Note: the PDK is modified. The flow below ran on ASAP7 with modified .lib files, in which the cells' delays, pin capacitances and power were randomly rescaled. The results are therefore not those of the original ASAP7. The other PDK files (.lef, .gds, wire RC) are unchanged.

--- config.mk ---
export PLATFORM = asap7
export DESIGN_NAME = addsub_seq
export DESIGN_NICKNAME = d
export VERILOG_FILES = /design/src/rtl/addsub_pkg.sv /design/src/rtl/addsub_chunk.sv /design/src/rtl/addsub_seq.sv
export SDC_FILE = /design/constraint.sdc
export NUM_CORES = 1
export LEC_CHECK = 0
export ABC_AREA = 1
export BUFFER_PORTS_ARGS = -buffer_cell BUFx2_ASAP7_75t_R
export CORE_ASPECT_RATIO = 0.75
export CORE_MARGIN = 2
export CORE_UTILIZATION = 60
export CORNER = TC
export CTS_BUF_LIST = BUFx8_ASAP7_75t_R
export DETAILED_ROUTE_END_ITERATION = 10
export MAX_ROUTING_LAYER = M5
export PLACE_DENSITY = 0.91
export SETUP_SLACK_MARGIN = 30.0
export SYNTH_ARGS = -nofsm -noshare
export SYNTH_HDL_FRONTEND = slang
export SYNTH_SLANG_ARGS = --single-unit
export TC_NLDM_LIB_FILES = /design/modified/asap7sc7p5t_AO_RVT_TT_nldm_211120.lib /design/modified/asap7sc7p5t_INVBUF_RVT_TT_nldm_220122.lib /design/modified/asap7sc7p5t_OA_RVT_TT_nldm_211120.lib /design/modified/asap7sc7p5t_SIMPLE_RVT_TT_nldm_211120.lib /design/modified/asap7sc7p5t_SEQ_RVT_TT_nldm_220123.lib
--- constraint.sdc ---
# times in ps, capacitances in fF
create_clock -name clk -period 1723 [get_ports clk]
set_input_delay 86.15 -clock clk [delete_from_list [all_inputs] [get_ports clk]]
set_output_delay 86.15 -clock clk [all_outputs]
set_load 0.5 [all_outputs]
--- src/rtl/addsub_pkg.sv ---
// addsub_pkg: shared types and helpers for the multi-cycle adder/subtractor.
//   state_e     - FSM state encoding (idle / run / done)
//   OP_ADD/SUB  - encoding of the S (operation select) input
//   calc_nchunk - number of CHUNK-wide slices in a WIDTH-bit operand
//   calc_idx_w  - width of the chunk index counter (at least one bit)
package addsub_pkg;

  typedef enum logic [1:0] {
    StIdle = 2'd0,
    StRun  = 2'd1,
    StDone = 2'd2
  } state_e;

  localparam logic OP_ADD = 1'b0;
  localparam logic OP_SUB = 1'b1;

  function automatic int unsigned calc_nchunk(input int unsigned width,
                                              input int unsigned chunk);
    return width / chunk;
  endfunction

  function automatic int unsigned calc_idx_w(input int unsigned nchunk);
    return (nchunk > 1) ? $clog2(nchunk) : 1;
  endfunction

endpackage

--- src/rtl/addsub_chunk.sv ---
// addsub_chunk: purely combinational W-bit ripple of full-adder cells.
//   a, b  in  W  chunk operands
//   cin   in  1  carry into bit 0
//   sum   out W  chunk sum
//   cout  out 1  carry out of the top bit
//   c_msb out 1  carry into the top bit (needed for signed overflow)
module addsub_chunk #(
  parameter int unsigned W = 4
) (
  input  logic [W-1:0] a,
  input  logic [W-1:0] b,
  input  logic         cin,
  output logic [W-1:0] sum,
  output logic         cout,
  output logic         c_msb
);

  logic [W:0] c;

  always_comb begin
    c[0] = cin;
    for (int unsigned i = 0; i < W; i++) begin
      sum[i]   = a[i] ^ b[i] ^ c[i];
      c[i + 1] = (a[i] & b[i]) | (c[i] & (a[i] ^ b[i]));
    end
    cout  = c[W];
    c_msb = c[W-1];
  end

endmodule

--- src/rtl/addsub_seq.sv ---
// addsub_seq: multi-cycle two's-complement adder/subtractor, CHUNK bits per cycle through a
// registered carry, with valid/ready handshakes on both sides.
//   clk, rst_n          clock, asynchronous active-low reset
//   in_valid/in_ready   operand handshake (in_ready high only when idle)
//   A, B, S             operands and operation (S: 0 = A+B, 1 = A-B)
//   SAT                 saturate on signed overflow (only when ADDSUB_SAT_EN is defined)
//   out_valid/out_ready result handshake (out_valid high only when done)
//   ANSWER              result, modulo 2^WIDTH
//   COUT, OVF, ZERO     carry out of MSB, signed overflow, result-is-zero
// Build option: define ADDSUB_SAT_EN to add the SAT port and clamping on overflow.
module addsub_seq
  import addsub_pkg::*;
#(
  parameter int unsigned WIDTH = 16,
  parameter int unsigned CHUNK = 4
) (
  input  logic             clk,
  input  logic             rst_n,
  input  logic             in_valid,
  output logic             in_ready,
  input  logic [WIDTH-1:0] A,
  input  logic [WIDTH-1:0] B,
  input  logic             S,
`ifdef ADDSUB_SAT_EN
  input  logic             SAT,
`endif
  output logic             out_valid,
  input  logic             out_ready,
  output logic [WIDTH-1:0] ANSWER,
  output logic             COUT,
  output logic             OVF,
  output logic             ZERO
);

  localparam int unsigned NCHUNK = calc_nchunk(WIDTH, CHUNK);
  localparam int unsigned IDX_W  = calc_idx_w(NCHUNK);

  state_e             state_q, state_d;
  logic [WIDTH-1:0]   a_q, a_d;
  logic [WIDTH-1:0]   b_q, b_d;    // B already inverted for subtract
  logic [WIDTH-1:0]   res_q, res_d;
  logic               carry_q, carry_d;
  logic [IDX_W-1:0]   idx_q, idx_d;
  logic               cout_q, cout_d;
  logic               ovf_q, ovf_d;
  logic               zero_q, zero_d;
`ifdef ADDSUB_SAT_EN
  logic               sat_q, sat_d;
`endif

  logic [CHUNK-1:0]   a_chunk, b_chunk, sum_chunk;
  logic               chunk_cout, chunk_c_msb;
  logic [WIDTH-1:0]   res_wr, res_fin;
  logic               last, ovf_now;

  // Select the active chunk of each operand and merge the new sum into the result.
  always_comb begin
    a_chunk = '0;
    b_chunk = '0;
    res_wr  = res_q;
    for (int unsigned i = 0; i < NCHUNK; i++) begin
      if (idx_q == IDX_W'(i)) begin
        a_chunk                  = a_q[i*CHUNK +: CHUNK];
        b_chunk                  = b_q[i*CHUNK +: CHUNK];
        res_wr[i*CHUNK +: CHUNK] = sum_chunk;
      end
    end
  end

  addsub_chunk #(
    .W(CHUNK)
  ) u_chunk (
    .a    (a_chunk),
    .b    (b_chunk),
    .cin  (carry_q),
    .sum  (sum_chunk),
    .cout (chunk_cout),
    .c_msb(chunk_c_msb)
  );

  assign last    = (idx_q == IDX_W'(NCHUNK - 1));
  assign ovf_now = chunk_c_msb ^ chunk_cout;

  // Sign of the overflow follows the MSB of A: both overflow directions need A and B' to agree.
  always_comb begin
    res_fin = res_wr;
`ifdef ADDSUB_SAT_EN
    if (sat_q && ovf_now) begin
      res_fin = a_q[WIDTH-1] ? {1'b1, {(WIDTH-1){1'b0}}} : {1'b0, {(WIDTH-1){1'b1}}};
    end
`endif
  end

  always_comb begin
    state_d = state_q;
    a_d     = a_q;
    b_d     = b_q;
    res_d   = res_q;
    carry_d = carry_q;
    idx_d   = idx_q;
    cout_d  = cout_q;
    ovf_d   = ovf_q;
    zero_d  = zero_q;
`ifdef ADDSUB_SAT_EN
    sat_d   = sat_q;
`endif
    unique case (state_q)
      StIdle: begin
        if (in_valid) begin
          a_d     = A;
          b_d     = B ^ {WIDTH{S == OP_SUB}};
          carry_d = (S == OP_SUB);
          idx_d   = '0;
`ifdef ADDSUB_SAT_EN
          sat_d   = SAT;
`endif
          state_d = StRun;
        end
      end
      StRun: begin
        res_d   = res_wr;
        carry_d = chunk_cout;
        idx_d   = idx_q + IDX_W'(1);
        if (last) begin
          res_d   = res_fin;
          cout_d  = chunk_cout;
          ovf_d   = ovf_now;
          zero_d  = (res_fin == '0);
          idx_d   = '0;
          state_d = StDone;
        end
      end
      StDone: begin
        if (out_ready) state_d = StIdle;
      end
      default: state_d = StIdle;
    endcase
  end

  always_ff @(posedge clk or negedge rst_n) begin
    if (!rst_n) begin
      state_q <= StIdle;
      a_q     <= '0;
      b_q     <= '0;
      res_q   <= '0;
      carry_q <= 1'b0;
      idx_q   <= '0;
      cout_q  <= 1'b0;
      ovf_q   <= 1'b0;
      zero_q  <= 1'b0;
`ifdef ADDSUB_SAT_EN
      sat_q   <= 1'b0;
`endif
    end else begin
      state_q <= state_d;
      a_q     <= a_d;
      b_q     <= b_d;
      res_q   <= res_d;
      carry_q <= carry_d;
      idx_q   <= idx_d;
      cout_q  <= cout_d;
      ovf_q   <= ovf_d;
      zero_q  <= zero_d;
`ifdef ADDSUB_SAT_EN
      sat_q   <= sat_d;
`endif
    end
  end

  assign in_ready  = (state_q == StIdle);
  assign out_valid = (state_q == StDone);
  assign ANSWER    = res_q;
  assign COUT      = cout_q;
  assign OVF       = ovf_q;
  assign ZERO      = zero_q;

endmodule

--- asap7_excerpts/config.mk ---
# Some lines of asap7/config.mk
# The design's config.mk overrides what is set with ?=.
export DONT_USE_CELLS          = *x1p*_ASAP7* *xp*_ASAP7*
export DONT_USE_CELLS          += SDF* ICG*
export MIN_ROUTING_LAYER       ?= M2
export MIN_CLK_ROUTING_LAYER   ?= M4
export MAX_ROUTING_LAYER       ?= M7
--- asap7_excerpts/tech.lef ---
# Some lines of asap7/lef/asap7_tech_1x_201209.lef
LAYER M2
  TYPE ROUTING ;
  DIRECTION HORIZONTAL ;
  WIDTH 0.018 ;
  PITCH 0.045 0.036 ;
END M2
LAYER M3
  TYPE ROUTING ;
  DIRECTION VERTICAL ;
  PITCH 0.036 ;
  WIDTH 0.018 ;
END M3
LAYER M4
  TYPE ROUTING ;
  DIRECTION HORIZONTAL ;
  PITCH 0.048 ;
  WIDTH 0.024 ;
END M4
LAYER M5
  TYPE ROUTING ;
  DIRECTION VERTICAL ;
  PITCH 0.048 ;
  WIDTH 0.024 ;
END M5
LAYER M6
  TYPE ROUTING ;
  DIRECTION HORIZONTAL ;
  PITCH 0.064 ;
  WIDTH 0.032 ;
END M6
LAYER M7
  TYPE ROUTING ;
  DIRECTION VERTICAL ;
  PITCH 0.064 ;
  WIDTH 0.032 ;
  TYPE ROUTING ;
  DIRECTION VERTICAL ;
END M7
# Some lines of asap7/lef/asap7sc7p5t_28_R_1x_220121a.lef
SITE asap7sc7p5t
  CLASS CORE ;
  SIZE 0.054 BY 0.270 ;
END asap7sc7p5t
--- asap7_excerpts/setRC.tcl ---
# Some lines of asap7/setRC.tcl
# kohm/um and fF/um, for estimates until the routed wires are extracted.
set_layer_rc -layer M2 -resistance 4.62311E-02 -capacitance 1.84542E-01
set_layer_rc -layer M3 -resistance 3.63251E-02 -capacitance 1.53955E-01
set_layer_rc -layer M4 -resistance 2.03083E-02 -capacitance 1.89434E-01
set_layer_rc -layer M5 -resistance 1.93005E-02 -capacitance 1.71593E-01
set_layer_rc -layer M6 -resistance 1.18619E-02 -capacitance 1.76146E-01
set_layer_rc -layer M7 -resistance 1.25311E-02 -capacitance 1.47030E-01
set_wire_rc -signal -resistance 3.23151E-02 -capacitance 1.73323E-01
set_wire_rc -clock -resistance 5.13971E-02 -capacitance 1.44549E-01
--- asap7_excerpts/modified/cells.lib ---
/* Modified .lib (not the original ASAP7 values) */
/* Excerpt of the modified library that the flow read. Cells: for some kinds of gate, the type with
   the most total area after synthesis. Some cells of the worst setup path after synthesis are
   included. Some of that path's arcs have their delay table, with only the index points near the
   path's slews and loads. Of an arc's conditions, only those that set its delay on the path are
   kept. The other tables are samples, cut to their first index points. Units and nominal
   conditions, the same in each file, are given once. Everything else is left out. */
/* /design/modified/asap7sc7p5t_AO_RVT_TT_nldm_211120.lib (modified) */
library (asap7sc7p5t_AO_RVT_TT_nldm_211120) {
  delay_model : table_lookup;
  capacitive_load_unit (1,ff);
  leakage_power_unit : "1pW";
  time_unit : "1ps";
  voltage_unit : "1V";
  input_threshold_pct_fall : 50;
  input_threshold_pct_rise : 50;
  nom_voltage : 0.7;
  output_threshold_pct_fall : 50;
  output_threshold_pct_rise : 50;
  slew_lower_threshold_pct_fall : 10;
  slew_lower_threshold_pct_rise : 10;
  slew_upper_threshold_pct_fall : 90;
  slew_upper_threshold_pct_rise : 90;
  lu_table_template (delay_template_7x7_x1) {
    variable_1 : input_net_transition;
    variable_2 : total_output_net_capacitance;
  }
  power_lut_template (power_template_7x7_x1) {
    variable_1 : input_transition_time;
    variable_2 : total_output_net_capacitance;
  }
  cell (AO21x1_ASAP7_75t_R) {
    area : 0.08748;
    leakage_power () {
      value : 165.013;
    }
    pin (Y) {
      direction : output;
      function : "(A1 * A2) + (B)";
      internal_power () {
        related_pin : "B";
        when : "(!A1 * !A2)";
        rise_power (power_template_7x7_x1) {
          index_1 ("5, 10");
          index_2 ("0.72, 1.44");
          values ( \
            "0.116233, 0.120895", \
            "0.111449, 0.115848" \
          );
        }
      }
    }
    pin (A1) {
      direction : input;
      capacitance : 0.695031;
    }
    pin (A2) {
      direction : input;
      capacitance : 0.712525;
    }
    pin (B) {
      direction : input;
      capacitance : 0.713421;
    }
  }
  cell (AO22x1_ASAP7_75t_R) {
    area : 0.13122;
    pin (Y) {
      direction : output;
      function : "(A1 * A2) + (B1 * B2)";
      timing () {
        related_pin : "A2";
        timing_sense : positive_unate;
        timing_type : combinational;
        when : "(A1 * !B1 * B2)";
        cell_fall (delay_template_7x7_x1) {
          index_1 ("20, 40");
          index_2 ("0.72, 1.44");
          values ( \
            "29.8832, 33.339", \
            "34.7759, 38.2624" \
          );
        }
      }
    }
    pin (A1) {
      direction : input;
      capacitance : 0.466608;
    }
    pin (A2) {
      direction : input;
      capacitance : 0.51072;
    }
    pin (B1) {
      direction : input;
      capacitance : 0.496165;
    }
    pin (B2) {
      direction : input;
      capacitance : 0.529303;
    }
  }
}
/* /design/modified/asap7sc7p5t_INVBUF_RVT_TT_nldm_220122.lib (modified) */
library (asap7sc7p5t_INVBUF_RVT_TT_nldm_211120) {
  lu_table_template (delay_template_7x7_x1) {
    variable_1 : input_net_transition;
    variable_2 : total_output_net_capacitance;
  }
  power_lut_template (power_template_7x7_x1) {
    variable_1 : input_transition_time;
    variable_2 : total_output_net_capacitance;
  }
  cell (BUFx2_ASAP7_75t_R) {
    area : 0.0729;
    leakage_power () {
      value : 126.876;
    }
    pin (Y) {
      direction : output;
      function : "A";
    }
    pin (A) {
      direction : input;
      capacitance : 0.59305;
    }
  }
  cell (BUFx4f_ASAP7_75t_R) {
    area : 0.11664;
    pin (Y) {
      direction : output;
      function : "A";
      timing () {
        related_pin : "A";
        timing_sense : positive_unate;
        timing_type : combinational;
        cell_rise (delay_template_7x7_x1) {
          index_1 ("40, 80, 160");
          index_2 ("2.88, 5.76, 11.52");
          values ( \
            "28.1476, 31.7398, 38.1941", \
            "35.5836, 39.2508, 45.7079", \
            "45.3672, 49.355, 55.9505" \
          );
        }
      }
    }
    pin (A) {
      direction : input;
      capacitance : 1.11465;
    }
  }
  cell (INVx1_ASAP7_75t_R) {
    area : 0.04374;
    leakage_power () {
      value : 66.5064;
    }
    pin (Y) {
      direction : output;
      function : "!A";
      timing () {
        related_pin : "A";
        timing_sense : negative_unate;
        timing_type : combinational;
        cell_fall (delay_template_7x7_x1) {
          index_1 ("10, 20, 40, 80");
          index_2 ("0.72, 1.44, 2.88, 5.76");
          values ( \
            "5.93903, 7.82289, 11.4243, 18.5949", \
            "7.7817, 10.2982, 14.1693, 21.3267", \
            "10.2171, 13.7234, 18.9291, 26.9877", \
            "13.3653, 18.2628, 25.5614, 36.2997" \
          );
        }
      }
      internal_power () {
        related_pin : "A";
        rise_power (power_template_7x7_x1) {
          index_1 ("5, 10, 20");
          index_2 ("0.72, 1.44, 2.88");
          values ( \
            "0.096045, 0.098558, 0.100256", \
            "0.0918272, 0.094198, 0.094924", \
            "0.0903483, 0.091847, 0.0948261" \
          );
        }
      }
    }
    pin (A) {
      direction : input;
      capacitance : 0.675722;
    }
  }
}
/* /design/modified/asap7sc7p5t_OA_RVT_TT_nldm_211120.lib (modified) */
library (asap7sc7p5t_OA_RVT_TT_nldm_211120) {
  lu_table_template (delay_template_7x7_x1) {
    variable_1 : input_net_transition;
    variable_2 : total_output_net_capacitance;
  }
  cell (OAI21x1_ASAP7_75t_R) {
    area : 0.11664;
    leakage_power () {
      value : 135.882;
    }
    pin (Y) {
      direction : output;
      function : "(!A1 * !A2) + (!B)";
      timing () {
        related_pin : "B";
        timing_sense : negative_unate;
        timing_type : combinational;
        when : "(!A1 * A2)";
        cell_fall (delay_template_7x7_x1) {
          index_1 ("10, 20, 40");
          index_2 ("0.72, 1.44");
          values ( \
            "10.8951, 13.1896", \
            "13.784, 16.657", \
            "17.7361, 21.5823" \
          );
        }
      }
    }
    pin (A1) {
      direction : input;
      capacitance : 1.09015;
    }
    pin (A2) {
      direction : input;
      capacitance : 0.933447;
    }
    pin (B) {
      direction : input;
      capacitance : 1.22568;
    }
  }
}
/* /design/modified/asap7sc7p5t_SIMPLE_RVT_TT_nldm_211120.lib (modified) */
library (asap7sc7p5t_SIMPLE_RVT_TT_nldm_211120) {
  lu_table_template (delay_template_7x7_x1) {
    variable_1 : input_net_transition;
    variable_2 : total_output_net_capacitance;
  }
  cell (AND3x1_ASAP7_75t_R) {
    area : 0.08748;
    leakage_power () {
      value : 112.851;
    }
    pin (Y) {
      direction : output;
      function : "(A * B * C)";
      timing () {
        related_pin : "A";
        timing_sense : positive_unate;
        timing_type : combinational;
        cell_rise (delay_template_7x7_x1) {
          index_1 ("5, 10, 20");
          index_2 ("0.72, 1.44");
          values ( \
            "29.3503, 34.4187", \
            "31.0867, 36.2185", \
            "34.9272, 39.9115" \
          );
        }
      }
    }
    pin (A) {
      direction : input;
      capacitance : 0.707706;
    }
    pin (B) {
      direction : input;
      capacitance : 0.663618;
    }
    pin (C) {
      direction : input;
      capacitance : 0.662748;
    }
  }
  cell (FAx1_ASAP7_75t_R) {
    area : 0.20412;
    leakage_power () {
      value : 303.43;
    }
    pin (CON) {
      direction : output;
      function : "(!A * !B) + (!A * !CI) + (!B * !CI)";
    }
    pin (SN) {
      direction : output;
      function : "(A * B * !CI) + (A * !B * CI) + (!A * B * CI) + (!A * !B * !CI)";
      timing () {
        related_pin : "A";
        timing_sense : non_unate;
        timing_type : combinational;
        cell_rise (delay_template_7x7_x1) {
          index_1 ("5, 10, 20");
          index_2 ("0.72, 1.44");
          values ( \
            "39.8899, 54.542", \
            "41.5089, 56.1773", \
            "44.1304, 58.9589" \
          );
        }
      }
    }
    pin (A) {
      direction : input;
      capacitance : 2.101;
    }
    pin (B) {
      direction : input;
      capacitance : 2.29622;
    }
    pin (CI) {
      direction : input;
      capacitance : 1.71863;
    }
  }
  cell (NAND2x1_ASAP7_75t_R) {
    area : 0.08748;
    leakage_power () {
      value : 84.849;
    }
    pin (Y) {
      direction : output;
      function : "(!A) + (!B)";
      timing () {
        related_pin : "B";
        timing_sense : negative_unate;
        timing_type : combinational;
        cell_fall (delay_template_7x7_x1) {
          index_1 ("20, 40");
          index_2 ("0.72, 1.44, 2.88");
          values ( \
            "15.0172, 19.2699, 26.0862", \
            "18.9684, 24.8418, 34.0556" \
          );
        }
      }
    }
    pin (A) {
      direction : input;
      capacitance : 1.109;
    }
    pin (B) {
      direction : input;
      capacitance : 1.10917;
    }
  }
  cell (NOR2x1_ASAP7_75t_R) {
    area : 0.08748;
    leakage_power () {
      value : 106.682;
    }
    pin (Y) {
      direction : output;
      function : "(!A * !B)";
    }
    pin (A) {
      direction : input;
      capacitance : 1.1015;
    }
    pin (B) {
      direction : input;
      capacitance : 1.1189;
    }
  }
  cell (NOR2x2_ASAP7_75t_R) {
    area : 0.1458;
    pin (Y) {
      direction : output;
      function : "(!A * !B)";
      timing () {
        related_pin : "A";
        timing_sense : negative_unate;
        timing_type : combinational;
        cell_fall (delay_template_7x7_x1) {
          index_1 ("10, 20, 40");
          index_2 ("2.88, 5.76");
          values ( \
            "18.9717, 26.0546", \
            "24.1462, 31.2601", \
            "32.2081, 41.1509" \
          );
        }
      }
    }
    pin (A) {
      direction : input;
      capacitance : 2.12387;
    }
    pin (B) {
      direction : input;
      capacitance : 2.25591;
    }
  }
  cell (OR3x1_ASAP7_75t_R) {
    area : 0.08748;
    leakage_power () {
      value : 112.617;
    }
    pin (Y) {
      direction : output;
      function : "(A) + (B) + (C)";
      timing () {
        related_pin : "A";
        timing_sense : positive_unate;
        timing_type : combinational;
        cell_rise (delay_template_7x7_x1) {
          index_1 ("5, 10");
          index_2 ("0.72, 1.44");
          values ( \
            "16.4978, 20.2926", \
            "18.5757, 22.3633" \
          );
        }
      }
    }
    pin (A) {
      direction : input;
      capacitance : 0.632915;
    }
    pin (B) {
      direction : input;
      capacitance : 0.591776;
    }
    pin (C) {
      direction : input;
      capacitance : 0.592082;
    }
  }
  cell (TIEHIx1_ASAP7_75t_R) {
    area : 0.04374;
    leakage_power () {
      value : 1.0522;
    }
    pin (H) {
      direction : output;
      function : "1";
    }
  }
  cell (XOR2x2_ASAP7_75t_R) {
    area : 0.16038;
    leakage_power () {
      value : 193.829;
    }
    pin (Y) {
      direction : output;
      function : "(A * !B) + (!A * B)";
      timing () {
        related_pin : "A";
        timing_sense : positive_unate;
        timing_type : combinational;
        when : "!B";
        cell_rise (delay_template_7x7_x1) {
          index_1 ("5, 10");
          index_2 ("1.44, 2.88, 5.76");
          values ( \
            "31.8043, 37.1982, 46.4424", \
            "33.4698, 38.86, 48.1041" \
          );
        }
      }
    }
    pin (A) {
      direction : input;
      capacitance : 0.819545;
    }
    pin (B) {
      direction : input;
      capacitance : 0.865108;
    }
  }
}
/* /design/modified/asap7sc7p5t_SEQ_RVT_TT_nldm_220123.lib (modified) */
library (asap7sc7p5t_SEQ_RVT_TT_nldm_220123) {
  lu_table_template (delay_template_7x7) {
    variable_1 : input_net_transition;
    variable_2 : total_output_net_capacitance;
  }
  power_lut_template (passive_power_template_7x1) {
    variable_1 : input_transition_time;
  }
  cell (DFFASRHQNx1_ASAP7_75t_R) {
    area : 0.37908;
    leakage_power () {
      value : 256.814;
    }
    pin (QN) {
      direction : output;
      function : "IQN";
      timing () {
        related_pin : "CLK";
        timing_sense : non_unate;
        timing_type : rising_edge;
        cell_rise (delay_template_7x7) {
          index_1 ("5, 10");
          index_2 ("2.88, 5.76, 11.52, 23.04");
          values ( \
            "59.1515, 71.9889, 94.0822, 135.946", \
            "60.7247, 73.5629, 95.6565, 137.519" \
          );
        }
      }
    }
    pin (CLK) {
      direction : input;
      capacitance : 0.476786;
      internal_power () {
        when : "(!D * !RESETN * !SETN * !QN)";
        rise_power (passive_power_template_7x1) {
          index_1 ("5, 10, 20");
          values ( \
            "0.218951, 0.216569, 0.212567" \
          );
        }
      }
    }
    pin (D) {
      direction : input;
      capacitance : 0.578529;
    }
    pin (RESETN) {
      direction : input;
      capacitance : 0.761984;
    }
    pin (SETN) {
      direction : input;
      capacitance : 1.11183;
    }
    ff (IQN,IQNN) {
      clear : "!SETN";
      clocked_on : "CLK";
      next_state : "!D";
      preset : "!RESETN";
    }
  }
}
(results with the modified .lib)
== Yosys cells after proc, flatten, opt, wreduce, memory -nomap -nowiden ==
Cells that the tools add are included.
Operators by class
  add/subtract/negate cells: 1
  $mul: 0
  div/mod/pow operators: 0
  order comparisons: 0
  equality and inequality tests: 8
  shift operators: 0
  muxes and demuxes: 21
  bitwise gates (word level): 22
  reductions and logical operators: 8
Operators with widths (number)
  $mux W4: 12
  $logic_not A16 Y1: 1
  $xor A16 B16 Y16: 1
  $mux W2: 5
  $xor A1 B1 Y1: 9
  $and A1 B1 Y1: 8
  $eq A2 B2 Y1 const B: 3
  $pmux W2 S3: 1
  $reduce_and A2 Y1: 3
  $eq A2 B1 Y1 const B: 2
  $logic_not A2 Y1: 2
  $ne A2 B2 Y1 const B: 2
  $or A1 B1 Y1: 4
  $pmux W2 S2: 1
  $reduce_and A3 Y1: 1
  $add A2 B1 Y2 const B: 1
  $ne A2 B1 Y1 const B: 1
  $pmux W1 S2: 1
  $reduce_bool A2 Y1: 1
  $mux W1: 1
Storage, ports and cells
  register bits: 56
  latch bits: 0
  bits in writable memories: 0
  ROM bits: 0
  word-level logic and storage cells: 69
  memories: 0

== Logic depth before layout (Yosys ltp) ==
  word-level depth: 15
  gate-level depth with buffers: 18
  mapped depth without buffers: 17

== By module ==
Synthesis repeated with hierarchy kept, for this count alone.
Second synthesis, totals
  cells, all modules: 350
  area, all modules: 47.924 sq um
By module, submodules not included
  addsub_seq: times used 1, cells an instance 338, area an instance 46.641 sq um
  addsub_chunk: times used 1, cells an instance 12, area an instance 1.283 sq um

== Worst setup path after synthesis ==
No wires, ideal clock.
  kind: register -> register
  from: reg idx_q[0]
  to: reg zero_q, in the netlist ZERO
  data arrival time: 538.3 ps
  slack: 1160.5 ps
  stages on the path, launching flop included: 18
  buffers on the path: 1
  path through: DFFASRHQNx1 BUFx4f NOR2x2 AO22x1 AO221x1 FAx1 INVx1 FAx1 INVx1 FAx1 INVx1 FAx1 INVx1 OAI21x1 OAI21x1 NOR2x1 NAND2x1 OAI21x1
On the way
  word-level cells in the longest chain between the ends: 15
RTL lines
  from (decl): RTL line addsub_seq.sv:43  | logic [IDX_W-1:0] idx_q, idx_d;
  from (signal assigned): RTL line addsub_seq.sv:160  | idx_q <= idx_d;
  $logic_not A2 Y1: RTL line addsub_seq.sv:62  | if (idx_q == IDX_W'(i)) begin
  $mux W4 (4 in series): RTL line addsub_seq.sv:62
  $xor A1 B1 Y1: RTL line addsub_chunk.sv:23, addsub_chunk.sv:24
  $and A1 B1 Y1: RTL line addsub_chunk.sv:24  | c[i + 1] = (a[i] & b[i]) | (c[i] & (a[i] ^ b[i]));
  $or A1 B1 Y1: RTL line addsub_chunk.sv:24
  $and A1 B1 Y1: RTL line addsub_chunk.sv:24
  $or A1 B1 Y1: RTL line addsub_chunk.sv:24
  $and A1 B1 Y1: RTL line addsub_chunk.sv:24
  $or A1 B1 Y1: RTL line addsub_chunk.sv:24
  $xor A1 B1 Y1: RTL line addsub_chunk.sv:23  | sum[i] = a[i] ^ b[i] ^ c[i];
  $mux W4: RTL line addsub_seq.sv:62
  $logic_not A16 Y1: RTL line addsub_seq.sv:128  | zero_d = (res_fin == '0);
  to (signal assigned): RTL line addsub_seq.sv:163  | zero_q <= zero_d;
  to (decl): RTL line addsub_seq.sv:46  | logic zero_q, zero_d;
Parallel ways exist; a longest one is shown, timed or not.
A chain may end at the register's enable or synchronous reset.

== Worst setup path in the final report ==
Same ends and word-level chain as after synthesis.

== The excerpt's cells in the synthesized netlist ==
Instances and area
  DFFASRHQNx1: number 56, area 21.228 sq um
  AO21x1: number 67, area 5.861 sq um
  INVx1: number 71, area 3.106 sq um
  XOR2x2: number 16, area 2.566 sq um
  AND3x1: number 24, area 2.100 sq um
  OAI21x1: number 17, area 1.983 sq um
  NOR2x1: number 16, area 1.400 sq um
  AO22x1: number 8, area 1.050 sq um
  FAx1: number 4, area 0.816 sq um
  NOR2x2: number 5, area 0.729 sq um
  BUFx2: number 8, area 0.583 sq um
  OR3x1: number 5, area 0.437 sq um
  BUFx4f: number 2, area 0.233 sq um
  NAND2x1: number 2, area 0.175 sq um
  TIEHIx1: number 1, area 0.044 sq um
  other types (15): number 53, area 5.701 sq um
  all cells: number 355, area 48.012 sq um

== Cell delays on the worst setup path before layout ==
No wires, ideal clock.
Start of the path
  kind: register -> register
  launch clock arrival: 0.0 ps
Arcs
  DFFASRHQNx1: arc CLK->QN, transitions rise->rise, input transition 0.0 ps, fanout 4, load 7.86 fF, arc delay 78.5 ps
  BUFx4f: arc A->Y, transitions rise->rise, input transition 73.3 ps, fanout 10, load 8.65 fF, arc delay 41.2 ps
  NOR2x2: arc A->Y, transitions rise->fall, input transition 26.0 ps, fanout 6, load 3.47 fF, arc delay 28.1 ps
  AO22x1: arc A2->Y, transitions fall->fall, input transition 30.2 ps, fanout 1, load 0.60 fF, arc delay 31.8 ps
  AO221x1: arc C->Y, transitions fall->fall, input transition 11.5 ps, fanout 1, load 2.30 fF, arc delay 40.0 ps
  FAx1: arc B->CON, transitions fall->rise, input transition 24.8 ps, fanout 1, load 0.68 fF, arc delay 30.0 ps
  INVx1: arc A->Y, transitions rise->fall, input transition 39.9 ps, fanout 1, load 1.72 fF, arc delay 14.7 ps
  FAx1: arc CI->CON, transitions fall->rise, input transition 16.2 ps, fanout 1, load 0.68 fF, arc delay 24.6 ps
  INVx1: arc A->Y, transitions rise->fall, input transition 39.3 ps, fanout 1, load 2.10 fF, arc delay 16.0 ps
  FAx1: arc A->CON, transitions fall->rise, input transition 17.8 ps, fanout 2, load 1.42 fF, arc delay 33.0 ps
  INVx1: arc A->Y, transitions rise->fall, input transition 52.3 ps, fanout 1, load 2.10 fF, arc delay 17.8 ps
  FAx1: arc A->SN, transitions fall->rise, input transition 19.9 ps, fanout 2, load 1.36 fF, arc delay 57.2 ps
  INVx1: arc A->Y, transitions rise->fall, input transition 59.2 ps, fanout 4, load 3.30 fF, arc delay 23.5 ps
  OAI21x1: arc A1->Y, transitions fall->rise, input transition 26.9 ps, fanout 2, load 2.34 fF, arc delay 26.3 ps
  OAI21x1: arc B->Y, transitions rise->fall, input transition 34.3 ps, fanout 1, load 1.10 fF, arc delay 18.5 ps
  NOR2x1: arc A->Y, transitions fall->rise, input transition 20.3 ps, fanout 1, load 1.11 fF, arc delay 22.4 ps
  NAND2x1: arc B->Y, transitions rise->fall, input transition 25.3 ps, fanout 1, load 1.08 fF, arc delay 18.4 ps
  OAI21x1: arc A1->Y, transitions fall->rise, input transition 21.1 ps, fanout 1, load 0.58 fF, arc delay 16.2 ps
End of the path
  data arrival time: 538.3 ps
  data required time: 1698.8 ps
  slack: 1160.5 ps

(results with the modified .lib)
==> run metrics <==
status=completed; final worst slack=1046 ps; final hold vios=0; Clock Skew=3.15 ps; DRT iter0 DRCs=118; total clock sinks=56; Internal=0.136 mW; footprint of the multi-input gates=21.7 sq um; flops & latches, synth=56; hold slack=53.1 ps; CP Capture Type=register; clock slew at reported path FFs=21 ps; layout filler cell count=395; Die X=14.3 um; synth warn=1; post-layout power=0.263 mW; sequential area share after synthesis=0.442; Starting Density=0.619; All-Layer GR Usage=0.0913; Nets=498; Placement Rows=28; switch share=0.484; DRC Markers=0; pre-CTS WS=1055 ps; clk root buf=BUFx8; Gate Count Post-Synth=355; FF-to-FF End=ZERO; total CTS buffers=5; Core ar.=77.6 sq um; # port buffers=57; type of the worst setup path=register to register; min-delay src=ANSWER[6]; DRT Pass-1 Iters=4; Worst-Margin Slew=269 ps; Rel. slew slack=0.159; routed len/inst=1.87 um; proportion of layout cells with a drive suffix above 1=0.275; largest net degree at the start of global routing=57; CP Max Fanout=15; Die Footprint=168 sq um; first-pass GRT wire length=1550 um; CTS H-tree lvls=2; DR vias=3,400; Overflow after GRT=0; Gates resized, CTS repair=0; RSZ-0062 raised after global routing=false; post-layout util=0.719; WP data arrival=725 ps; Final Max Tran Viols=0; Reg2Reg Launch Point=idx_q[0]; Worst Hold End=ANSWER[6]; Setup violations, final=0; worst skew pair latency=54 ps; # IOs=58; final WL=963 um; hold_buf cts=0; vias in the first global route=3,062; Post-DRT Antenna Nets=0; Req. time, crit path=1771 ps; post-CTS setup buffer count=0; Seq pwr share=0.246; Avg Cell Area, Syn=0.135 sq um; P_sw=0.127 mW; Hold/Removal Path Class=register to register; Peak supply drop=1.78 mV; final cycle utilization of the critical path=0.393; detailed placement HPWL=763 um; post-layout minimum cycle time=677 ps; area delta synth->final=16.2%; Placer Congestion=0.724; Reg area=21.2 sq um; number of diodes=0; CTS tree=built; Cell Area, Synth=48.0 sq um; Max clock buf depth=2; post-synth cell types=30; Worst Reg-to-Reg Cells=16; total of max-cap violations=0; maximum clock frequency=1480 MHz; Pleak=36.9 nW; flop2flop setup slack=1046 ps; startpoint types=register; Die Span Y=11.7 um; Hold Crit Depth=1; Setup TNS=0 ps; DR vias/cell=6.61; Clock power frac=0.098; pwr dens=4720 nW/um^2; Comb power frac=0.656
-- logic make-up after synthesis --
family,count (synthesis),share of synthesized area
AND/OR/NAND/NOR,74,0.145
buffers and inverters,93,0.106
AO/OA/AOI/OAI,110,0.233
other,1,0.000911
XOR/XNOR,17,0.0568
flip-flops,56,0.442
adder cells (fa/ha/maj),4,0.0170
-- cell usage after synthesis (all sizes together) --
master     instances  share of area
TIEHI              1        0.00091
OA22               5          0.015
NOR2              21          0.044
AND2              19          0.035
NAND2              3         0.0067
BUF               17          0.033
AO32               1         0.0024
AO21              67           0.12
OA21               8          0.017
OAI21             17          0.041
XOR2              16          0.053
XNOR2              1         0.0033
OR3                5         0.0091
AOI211             1         0.0036
INV               76          0.072
FA                 4          0.017
AND3              25          0.048
AO221              3         0.0091
AND4               1         0.0021
DFFASRHQN         56           0.44
AO22               8          0.022
-- through the flow --
| step | instances | instance area (sq um) |
|---|---|---|
| final | 514 | 55.8 |
| after detailed placement | 506 | 54.6 |
| after CTS | 514 | 55.8 |
| after global routing | 514 | 55.8 |
| after global placement | 506 | 54.6 |
| after floorplan | 410 | 50.4 |
-- worst max-delay path: stages, from the launching register on --
cell         delay, ps
DFFASRHQNx1        118
NOR2x2              99
AO22x1              48
AO221x1             42
FAx1                33
INVx1               16
FAx1                26
INVx1               16
FAx1                36
INVx1               19
FAx1                83
INVx1               30
OAI21x1             22
OAI21x1             14
NOR2x1              26
NAND2x1             27
OAI21x1             13
-- placed cells by master, fill, tap and decap left out --
cell type	instances
FAx1	4
INVx2	4
TIEHIx1	56
INVx3	1
AND3x4	1
NOR2x2	5
NAND2x1	2
OAI21x1	17
OA22x2	5
BUFx8	6
AO221x1	3
AO32x1	1
NOR2x1	16
DFFASRHQNx1	56
AND4x1	1
AND3x1	24
INVx1	71
OA21x2	8
AND2x2	19
AOI211x1	1
INVx4	2
AO21x1	67
BUFx2	57
XNOR2x2	1
XOR2x2	16
NAND2x2	1
OR3x1	5
AO22x1	8
-- sequential cells by signal, indices dropped and copies added (netlist names) --
name,flops
carry_q,1
OVF,1
a_q,16
COUT,1
ANSWER,16
idx_q,2
b_q,16
ZERO,1
state_q,2
-- worst max-delay path by stage --
stage	from	to	slack, ps
after global placement	idx_q[0]	ZERO	1075
after CTS	idx_q[0]	ZERO	1054
after detailed placement	idx_q[0]	ZERO	1055
final	idx_q[0]	ZERO	1046
after floorplan	idx_q[0]	ZERO	1161
after global routing	idx_q[0]	ZERO	1025
-- power groups by stage --
stage                     combinational [mW]  clock (mW)  sequential [mW]
after CTS                              0.172      0.0261           0.0649
after global placement                 0.169           0           0.0652
after detailed placement               0.172           0           0.0658
final                                  0.173      0.0258           0.0649
after global routing                   0.181      0.0271           0.0658
after floorplan                        0.154           0           0.0621
-- cell type report --
| class | instances | area share |
|---|---|---|
| clock buffers | 6 | 0.0188 |
| tie cells | 56 | 0.0439 |
| clock inverters | 2 | 0.00209 |
| well taps | 56 | 0.0293 |
| multi-input cells | 205 | 0.388 |
| flip-flops and latches | 56 | 0.381 |
| repair buffers | 57 | 0.0745 |
| inverters | 76 | 0.0622 |
-- routing by layer --
metal,GRT usage,vias up,wire length (um)
M1,-,1274,-
M2,0.170,1792,345
M3,0.128,302,432
M4,0.0259,32,143
M5,0.0195,0,42
M6,-,0,0
M7,-,-,0
No activity file was read; power rests on OpenSTA's default activity.
